==> config.mk <==
export PLATFORM = ihp-sg13g2
export DESIGN_NAME = multi_dff_bank_flat
export DESIGN_NICKNAME = d
export VERILOG_FILES = /design/src/rtl/multi_dff_bank_pkg.sv /design/src/rtl/multi_dff_bank_if.sv /design/src/rtl/multi_dff_bank_dff_word.sv /design/src/rtl/multi_dff_bank.sv /design/src/flat_wrapper.sv
export SDC_FILE = /design/constraint.sdc
export NUM_CORES = 1
export LEC_CHECK = 0
export BUFFER_PORTS_ARGS = -buffer_cell sg13g2_buf_4
export CAP_MARGIN = 10
export CELL_PAD_IN_SITES_DETAIL_PLACEMENT = 0
export CELL_PAD_IN_SITES_GLOBAL_PLACEMENT = 1
export CORE_MARGIN = 17
export CORE_UTILIZATION = 30
export DETAILED_ROUTE_END_ITERATION = 8
export GPL_ROUTABILITY_DRIVEN = 0
export HOLD_SLACK_MARGIN = 0.03
export PLACE_DENSITY_LB_ADDON = 0.1
export SKIP_LAST_GASP = 1
export SYNTH_ARGS = -nofsm -noshare
export SYNTH_HDL_FRONTEND = slang
export SYNTH_SLANG_ARGS = --single-unit
==> constraint.sdc <==
create_clock -name clk -period 0.87 [get_ports clk]
set_input_delay 0.1305 -clock clk [delete_from_list [all_inputs] [get_ports clk]]
set_output_delay 0.1305 -clock clk [all_outputs]
set_load 0.005 [all_outputs]
==> src/rtl/multi_dff_bank_pkg.sv <==
// Shared definitions for the multi-word register bank: mode encodings and size helpers.
package multi_dff_bank_pkg;

    localparam int unsigned DEF_WIDTH = 8;
    localparam int unsigned DEF_S     = 3;

    typedef enum logic [1:0] {
        MODE_HOLD  = 2'b00,
        MODE_WRITE = 2'b01,
        MODE_SHIFT = 2'b10,
        MODE_CLEAR = 2'b11
    } mode_e;

    // Number of words held for a given address width.
    function automatic int unsigned depth_of(input int unsigned s);
        return 32'd1 << s;
    endfunction

    // Address port keeps at least one bit so a single-word bank still has a port.
    function automatic int unsigned addr_w(input int unsigned s);
        return (s == 0) ? 32'd1 : s;
    endfunction

endpackage

==> src/rtl/multi_dff_bank_if.sv <==
// Control/data bundle for the register bank: mode, address and data in, read/shift/fill status out.
interface multi_dff_bank_if
    import multi_dff_bank_pkg::*;
#(
    parameter int unsigned WIDTH = DEF_WIDTH,
    parameter int unsigned S     = DEF_S
);
    localparam int unsigned AW = addr_w(S);
    localparam int unsigned CW = S + 1;

    logic [1:0]       mode;
    logic [AW-1:0]    addr;
    logic [WIDTH-1:0] in;
    logic [WIDTH-1:0] out1;
    logic [WIDTH-1:0] out2;
    logic [WIDTH-1:0] shout;
    logic [CW-1:0]    count;
    logic             full;

    modport master (
        output mode, addr, in,
        input  out1, out2, shout, count, full
    );

    modport slave (
        input  mode, addr, in,
        output out1, out2, shout, count, full
    );

endinterface

==> src/rtl/multi_dff_bank_dff_word.sv <==
// One storage word: enabled register choosing between load data and the shift-chain neighbour.
module multi_dff_bank_dff_word
    import multi_dff_bank_pkg::*;
#(
    parameter int unsigned WIDTH = DEF_WIDTH
) (
    input  logic             clk,
    input  logic             reset,
    input  logic             en,
    input  logic             sel_chain,
    input  logic [WIDTH-1:0] load_data,
    input  logic [WIDTH-1:0] chain_data,
    output logic [WIDTH-1:0] q
);

    logic [WIDTH-1:0] data_d;
    logic [WIDTH-1:0] data_q;

    always_comb begin
        data_d = data_q;
        if (en) begin
            data_d = sel_chain ? chain_data : load_data;
        end
    end

    always_ff @(posedge clk) begin
        if (!reset) begin
            data_q <= '0;
        end else begin
            data_q <= data_d;
        end
    end

    assign q = data_q;

endmodule

==> src/rtl/multi_dff_bank.sv <==
// Register bank of 2**S words with hold/write/shift/clear modes, registered read port,
// shift-out register and saturating fill counter.
module multi_dff_bank
    import multi_dff_bank_pkg::*;
#(
    parameter int unsigned WIDTH = DEF_WIDTH,
    parameter int unsigned S     = DEF_S
) (
    input  logic          clk,
    input  logic          reset,
    multi_dff_bank_if.slave bus
);

    localparam int unsigned DEPTH = depth_of(S);
    localparam int unsigned AW    = addr_w(S);
    localparam int unsigned CW    = S + 1;

    mode_e            mode_c;
    logic             is_write;
    logic             is_shift;
    logic             is_clear;
    logic [WIDTH-1:0] load_data;
    logic [DEPTH-1:0] addr_hit;
    logic [WIDTH-1:0] word_q [DEPTH];
    logic [WIDTH-1:0] rd_acc [DEPTH];
    logic [WIDTH-1:0] rd_data;

    logic [WIDTH-1:0] out1_d,  out1_q;
    logic [WIDTH-1:0] out2_d,  out2_q;
    logic [WIDTH-1:0] shout_d, shout_q;
    logic [CW-1:0]    count_d, count_q;

    // Mode decode
    always_comb begin
        mode_c   = mode_e'(bus.mode);
        is_write = 1'b0;
        is_shift = 1'b0;
        is_clear = 1'b0;
        unique case (mode_c)
            MODE_WRITE: is_write = 1'b1;
            MODE_SHIFT: is_shift = 1'b1;
            MODE_CLEAR: is_clear = 1'b1;
            default:    ;
        endcase
    end

    // Clear reuses the load path with zero data.
    assign load_data = is_clear ? '0 : bus.in;

    // Word array, address decode and one-hot read OR-tree
    for (genvar i = 0; i < DEPTH; i++) begin : g_word
        logic [WIDTH-1:0] chain_data;
        logic [WIDTH-1:0] rd_mask;

        if (S == 0) begin : g_hit
            assign addr_hit[i] = 1'b1;
        end else begin : g_hit
            assign addr_hit[i] = (bus.addr == AW'(i));
        end

        if (i == 0) begin : g_chain
            assign chain_data = bus.in;
        end else begin : g_chain
            assign chain_data = word_q[i-1];
        end

        multi_dff_bank_dff_word #(
            .WIDTH (WIDTH)
        ) u_word (
            .clk        (clk),
            .reset      (reset),
            .en         (is_clear | is_shift | (is_write & addr_hit[i])),
            .sel_chain  (is_shift),
            .load_data  (load_data),
            .chain_data (chain_data),
            .q          (word_q[i])
        );

        assign rd_mask = addr_hit[i] ? word_q[i] : '0;

        if (i == 0) begin : g_rd
            assign rd_acc[i] = rd_mask;
        end else begin : g_rd
            assign rd_acc[i] = rd_acc[i-1] | rd_mask;
        end
    end

    assign rd_data = rd_acc[DEPTH-1];

    // Next-state for read port, shift-out and fill counter
    always_comb begin
        out1_d  = rd_data;
        out2_d  = ~rd_data;
        shout_d = shout_q;
        count_d = count_q;
        if (is_shift) begin
            shout_d = word_q[DEPTH-1];
            if (count_q < CW'(DEPTH)) begin
                count_d = count_q + CW'(1);
            end
        end else if (is_clear) begin
            shout_d = '0;
            count_d = '0;
        end
    end

    always_ff @(posedge clk) begin
        if (!reset) begin
            out1_q  <= '0;
            out2_q  <= '1;
            shout_q <= '0;
            count_q <= '0;
        end else begin
            out1_q  <= out1_d;
            out2_q  <= out2_d;
            shout_q <= shout_d;
            count_q <= count_d;
        end
    end

    assign bus.out1  = out1_q;
    assign bus.out2  = out2_q;
    assign bus.shout = shout_q;
    assign bus.count = count_q;
    assign bus.full  = (count_q == CW'(DEPTH));

endmodule

==> src/flat_wrapper.sv <==
// flat-port wrapper written by rule: the top's interface ports become plain ports
module multi_dff_bank_flat import multi_dff_bank_pkg::*;
#(
    parameter int unsigned WIDTH = DEF_WIDTH,
    parameter int unsigned S     = DEF_S
)
  (clk, reset, bus_mode, bus_addr, bus_in, bus_out1, bus_out2, bus_shout, bus_count, bus_full);
  multi_dff_bank_if #(.WIDTH(WIDTH), .S(S)) bus_i ();
  input  logic clk;
  input  logic reset;
  input wire logic [$bits(bus_i.mode)-1:0] bus_mode;
  input wire logic [$bits(bus_i.addr)-1:0] bus_addr;
  input wire logic [$bits(bus_i.in)-1:0] bus_in;
  output wire logic [$bits(bus_i.out1)-1:0] bus_out1;
  output wire logic [$bits(bus_i.out2)-1:0] bus_out2;
  output wire logic [$bits(bus_i.shout)-1:0] bus_shout;
  output wire logic [$bits(bus_i.count)-1:0] bus_count;
  output wire logic [$bits(bus_i.full)-1:0] bus_full;
  assign bus_i.mode = bus_mode;
  assign bus_i.addr = bus_addr;
  assign bus_i.in = bus_in;
  assign bus_out1 = bus_i.out1;
  assign bus_out2 = bus_i.out2;
  assign bus_shout = bus_i.shout;
  assign bus_count = bus_i.count;
  assign bus_full = bus_i.full;
  multi_dff_bank #(.WIDTH(WIDTH), .S(S)) u_core (.clk(clk), .reset(reset), .bus(bus_i));
endmodule
==> run summary, run 1 <==
status: complete, but fails checks
failing checks: fanout limit, setup timing
LEAKAGE: 1.29 uW
CP Capture Point: bus_full
max-fanout violation count: 1
worst reg-to-reg path cell count: 4
Worst-Skew Late Latency: 0.31 ns
largest net degree at the start of global routing: 17
Crit Path Max Fanout: 6
YS warnings: 1
Synth Register Bits: 92
worst setup path class: reg2out
Initial DRC Count: 207
Area Overhead vs Synth: 30.3%
Setup crit start kind: flop
Hold Path Stages: 3
Num CTS Buffers: 17
Clock power frac: 35.8%
number of max-cap violations: 0
CTS tree: built
Internal: 9420 uW
n_taps: 0
Syn Inst Count: 535
detailed-route via count: 4359
minimum clock period: 0.919 ns
Clock Tree Root: buf_8
Mean Syn Cell Area: 18.3 um2
clk slew on worst S/H paths: 0.03 ns
sequential fraction of the synthesis area: 46.1%
die height: 215 um
clock sink count: 92
Tot Pwr: 11500 uW
reg2reg start: u_core.g_word[2].u_word.q[7]
level count of the clock H-tree: 4
Worst VDD drop: 8.74 mV
initial antenna violation count: 0
Die Area: 46000 um2
Comb pwr share: 11.3%
RR Endpoint: u_core.bus.out2[7]
# rows: 47
top-area cell type share of the netlist area: 46.1%
vias in the first global route: 4784
Util after Layout: 39.9%
Core Area: 32000 um2
Critical Path RT: 0.74 ns
Sw Ratio: 18.4%
critical path arrival: 0.79 ns
global-route wire length before repair: 33.7 mm
# DRC: 0
crit end category: output port
Final Skew: 0.00873 ns
CP max stage cell: dfrbpq_2
Switch Pwr: 2120 uW
fmax: 1090 MHz
Slew @ Worst Pin: 0.240 ns
die width: 215 um
worst-path cell chain: nor4_2 -> buf_4
drt pass-1 iters: 4
deepest clock path buffer count: 2
Slew HR: 90.4%
fin. max-slew vios: 0
Routed WL: 21.9 mm
IO buf count: 43
Synth area leaders: dfrbpq_1 (46%), a21oi_1 (7.6%), nor3_2 (7.5%)
Antenna Cells: 0
critical path launch point: u_core.bus.count[0]
period utilization: 106%
Hold Fails Final Rpt: 0
io pins: 44
most area-hungry cell type in the Yosys netlist: dfrbpq_1
post-synthesis cell type count: 32
reg2reg setup slack: 0.01 ns
Global Route Usage Sum: 6.62%
Cell Pwr Density: 905 nW/um2
worst stage delay on the critical path: 0.21 ns
Mapped Area: 9780 um2
DP Wirelength: 17.6 mm
final hold slack: 0.118 ns
final net count: 805
pre-CTS WS: -0.268 ns
final worst setup slack: -0.0489 ns
fraction of layout cells with a size suffix above 1: 29.3%
routed len/inst: 27.7 um
mean number of vias per cell: 5.50
unrepaired setup endpoints after global routing: yes
worst hold path type: in2reg
sequential power share: 52.9%
initial core utilization: 30.6%
GRT overflow: 0
Post-DRT Antenna Nets: 0
setup violation total in the final timing report: 1
Yosys cell counts:
library cell / count
nor4_1: 1
nor2_1: 32
nand3_1: 8
nor2b_2: 12
buf_1: 10
nor2_2: 24
a21oi_2: 5
buf_16: 8
buf_4: 6
a21oi_1: 82
a21o_2: 4
nand3b_1: 10
nand4_1: 2
nor3_2: 45
mux2_1: 16
or2_1: 7
buf_8: 16
o21ai_1: 7
buf_2: 6
a22oi_1: 12
and2_1: 56
inv_1: 8
mux2_2: 4
a221oi_1: 10
a21o_1: 11
inv_2: 3
dfrbpq_1: 92
nor2b_1: 3
tiehi: 1
nand2_1: 29
mux4_1: 2
nand2b_1: 3
sequential cells by signal, summed over array words and instances, names as in the netlist:
| register | count |
|---|---|
| u_core.bus.out1 | 8 |
| u_core.bus.count | 4 |
| u_core.bus.shout | 8 |
| u_core.g_word.u_word.q | 64 |
| u_core.bus.out2 | 8 |
kinds of logic after synthesis:
| group | Yosys count | share of synthesized area [%] |
|---|---|---|
| muxes | 22 | 4.56 |
| and+or+nand+nor | 232 | 25.0 |
| AOI/OAI and AO/OA | 131 | 13.8 |
| buffers and inverters | 57 | 10.4 |
| other | 1 | 0.0742 |
| DFF | 92 | 46.1 |
per-stage QoR:
stage	instance area [um2]	cells	TNS, ns
2_1_floorplan	10400	626	-0.0281
3_3_place_gp	11700	759	-11.03
3_5_place_dp	11700	759	-12.04
4_1_cts	12700	789	-0.136
5_1_grt	12800	792	-0.258
6_report	12800	792	-0.0489
power groups by stage:
stage	logic (uW)	registers [uW]	clock network (uW)
floorplan	852	6100	0
global placement	1260	6160	0
detailed placement	1260	6160	0
CTS	1290	6110	4240
global route	1430	6130	4410
finish	1300	6110	4130
placed cells by master (no fill, tap or decap), types with 16 or more instances in the layout:
master    Yosys  layout
nor2_1       32      32
buf_1        10      78
nor2_2       24      24
and2_1       56      56
tiehi         1      92
a21oi_1      82      80
buf_4         6      50
mux2_1       16      16
buf_2         6      23
buf_16        8      19
nand2_1      29      29
buf_8        16      30
nor3_2       45      45
dfrbpq_1     92      86
metal layers:
layer   track usage (%)  up-vias  wire length [um]
Metal1                -     2351                 -
Metal2             15.5     1971             11400
Metal3             11.3       35             10200
Metal4            0.124        2               272
Metal5                0        -                18
layout make-up:
cell class                      instances  area, um2
Clock buffer                           17        749
Clock inverter                          4       21.8
Fill cell                            2021      19200
Inverter                               11       72.6
Multi-Input combinational cell        385       4270
Sequential cell                        92       4520
Tie cell                               92        668
Timing Repair Buffer                  191       2450
timing repair:
item,in CTS,in global routing
endpoints found under the hold margin,8,0
pin swaps,1,4
gates resized for setup,6,10
hold buffers,8,0
endpoints found under the setup margin,3,18
setup buffers,2,3
worst min path at each step:
stage                                   start                           end  slack, ns
after global placement    u_core.bus.shout[6]           u_core.bus.shout[6]       0.29
after CTS                               reset            u_core.bus.out2[1]       0.11
final                                   reset            u_core.bus.out2[1]       0.12
after global routing                    reset            u_core.bus.out2[0]       0.11
after floorplan                     bus_in[0]  u_core.g_word[0].u_word.q[0]       0.24
after detailed placement  u_core.bus.shout[3]           u_core.bus.shout[3]       0.30
critical path: cells and delay by family, from the launching register on:
kind                   cells  cell delay [ns]
buffers and inverters      1             0.12
flip-flops                 1             0.21
AND/OR/NAND/NOR            1             0.15
No activity file was read; power rests on OpenSTA's default activity.
==> inputs of run 2 (changes only) <==
- BUFFER_PORTS_ARGS: -buffer_cell sg13g2_buf_4 -> not set
- CORE_UTILIZATION: 30 -> 45
- DONT_BUFFER_PORTS: not set -> 1
- clock period: 0.87 -> 1 ns (I/O delays scaled with it)
==> run 2 against run 1 <==
  * The run ends with fanout limit unresolved
  * Total power is 16% lower
  * Die area is 29% lower
  * Cell count is 15% lower
  * Sequential share of layout area is 5.0 points higher
  * Critical endpoint is now u_core.bus.out1[2]
  * Highest routed layer is now Metal4
==> run summary, run 2 (same netlist as run 1, synthesis figures left out) <==
# rows: 38 (-19%)
worst setup path class: reg2reg
Post-DRT Antenna Nets: 0 (unchanged)
worst reg-to-reg path cell count: 4 (unchanged)
Hold Path Origin: bus_addr[0]
drt pass-1 iters: 4 (unchanged)
Hold Fails Final Rpt: 0 (unchanged)
vias in the first global route: 4336 (-9.4%)
Largest register FFs: 64 (unchanged)
clock sink count: 92 (unchanged)
worst stage delay on the critical path: 0.24 ns (+0.03 ns)
initial antenna violation count: 0 (unchanged)
CP max stage cell: o21ai_1
GRT overflow: 0 (unchanged)
detailed-route via count: 4090 (-6.2%)
number of max-cap violations: 0 (unchanged)
deepest clock path buffer count: 2 (unchanged)
IO buf count: 0 (-100%)
Hold Path Stages: 2 (-1)
commonest cells after routing, fill and taps aside: dfrbpq_1 (92), tiehi (92), a21oi_1 (82)
Routed WL: 20.3 mm (-7.2%)
reg2reg setup slack: 0.07 ns (+0.06 ns)
final hold slack: 0.0299 ns (-0.0877 ns)
Area Overhead vs Synth: 13.8%
worst hold path type: in2reg
Die Area: 32900 um2 (-29%)
die height: 181 um (-15%)
# DRC: 0 (unchanged)
largest net degree at the start of global routing: 24 (+7)
Tot Pwr: 9720 uW (-16%)
Crit Path Max Fanout: 3 (-3)
fmax: 1070 MHz
Worst-Skew Late Latency: 0.30 ns (about the same)
max-fanout violation count: 1 (unchanged)
Clock Tree Root: buf_8
critical path arrival: 1.12 ns (+0.33 ns)
reg2reg start: u_core.g_word[4].u_word.q[2]
setup violation total in the final timing report: 0 (-1)
global-route wire length before repair: 31.0 mm (-8.0%)
n_taps: 0 (unchanged)
Final Skew: 0.00830 ns (-0.000430 ns)
placed cell area: 10100 um2 (-14%)
crit end category: flop
final net count: 685 (-15%)
Slew @ Worst Pin: 0.243 ns (+0.00387 ns)
level count of the clock H-tree: 4 (unchanged)
Num CTS Buffers: 17 (unchanged)
Antenna Cells: 0 (unchanged)
Global Route Usage Sum: 8.46% (+1.8 points)
Setup crit start kind: flop
fraction of layout cells with a size suffix above 1: 21.1% (-8.2 points)
Worst VDD drop: 5.90 mV (-33%)
final cell count without fillers: 672 (-15%)
initial core utilization: 46.4% (+16 points)
period utilization: 93.4%
die width: 181 um (-15%)
Crit path buffers/inverters: 0 (-1)
Critical Path RT: 1.18 ns (+0.44 ns)
RR Endpoint: u_core.bus.out1[2]
mean number of vias per cell: 6.09 (+11%)
LEAKAGE: 0.693 uW (-46%)
Cell Pwr Density: 872 nW/um2 (-3.6%)
status: complete, but fails checks
setup_tns: 0 ns (+0.0489 ns)
WHS Endpoint: u_core.bus.out1[6]
unrepaired setup endpoints after global routing: no
io pins: 44 (unchanged)
Initial DRC Count: 243 (+17%)
minimum clock period: 0.934 ns
fin. max-slew vios: 0 (unchanged)
Placed Cells: 633 (-17%)
Core Area: 21100 um2 (-34%)
worst-path cell chain: mux2_1 -> a221oi_1 -> o21ai_1 -> and2_1
Slew HR: 90.3% (-0.15 points)
clk slew on worst S/H paths: 0.03 ns (about the same)
failing checks: fanout limit
routed len/inst: 30.3 um (+9.4%)
post-route cell area: 11100 um2 (-13%)
crit-path leading delay family: compound AO/OA/AOI/OAI gates
DP Wirelength: 14.9 mm (-15%)
CTS tree: built
==> run 2: cell types whose count changed in the layout (fill, tap and decap cells not counted), sizes merged <==
cell         before  now
buf             200   72
dlygate4sd3       8   16
==> run 2: power by group <==
| part | internal [uW] | switching [uW] |
|---|---|---|
| registers | 5200 | 119 |
| logic | 390 | 447 |
| clock network | 2410 | 1150 |
| total | 8000 | 1720 |
==> run 2: cell type report <==
class / count / area (um2)
clock buffer: 17 / 749
clock inverter: 4 / 21.8
fill: 1172 / 9960
inverter: 11 / 65.3
multi-input combinational: 385 / 4260
sequential: 92 / 4510
tie: 92 / 668
timing repair buffer: 71 / 865
==> run 2: layer usage <==
metal   global-route usage [%]  routed length, um  part of all wire [%]
Metal5                       0                  0                     0
Metal4                   0.136                529                   2.6
Metal3                    13.8               9220                    45
Metal2                    20.7              10600                    52
==> run 2: worst max path at each step <==
stage | from | to | slack [ns] | cells past startpoint
2_1_floorplan | bus_mode[0] | u_core.g_word[4].u_word.q[4] | 0.10 | 8
3_3_place_gp | bus_addr[1] | u_core.g_word[6].u_word.q[7] | 0.06 | 5
3_5_place_dp | reset | u_core.g_word[2].u_word.q[7] | 0.02 | 5
4_1_cts | u_core.bus.count[3] | bus_full | 0.03 | 2
5_1_grt | u_core.g_word[0].u_word.q[4] | u_core.bus.out1[4] | 0.004 | 4
6_report | u_core.g_word[4].u_word.q[2] | u_core.bus.out1[2] | 0.07 | 4
==> run 2: timing repair <==
action,in CTS,in global routing
resized for setup,0,1
setup buffers,0,0
hold endpoints to repair,27,2
hold buffers,14,2
endpoints found under the setup margin,0,2
==> run 2: metrics by stage <==
| stage | setup slack [ns] | utilization [%] |
|---|---|---|
| after floorplan | 0.104 | - |
| after global placement | 0.0573 | 47.7 |
| after detailed placement | 0.0170 | 47.8 |
| after CTS | 0.0254 | 52.5 |
| after global routing | 0.00433 | 52.8 |
| final | 0.0661 | 52.8 |
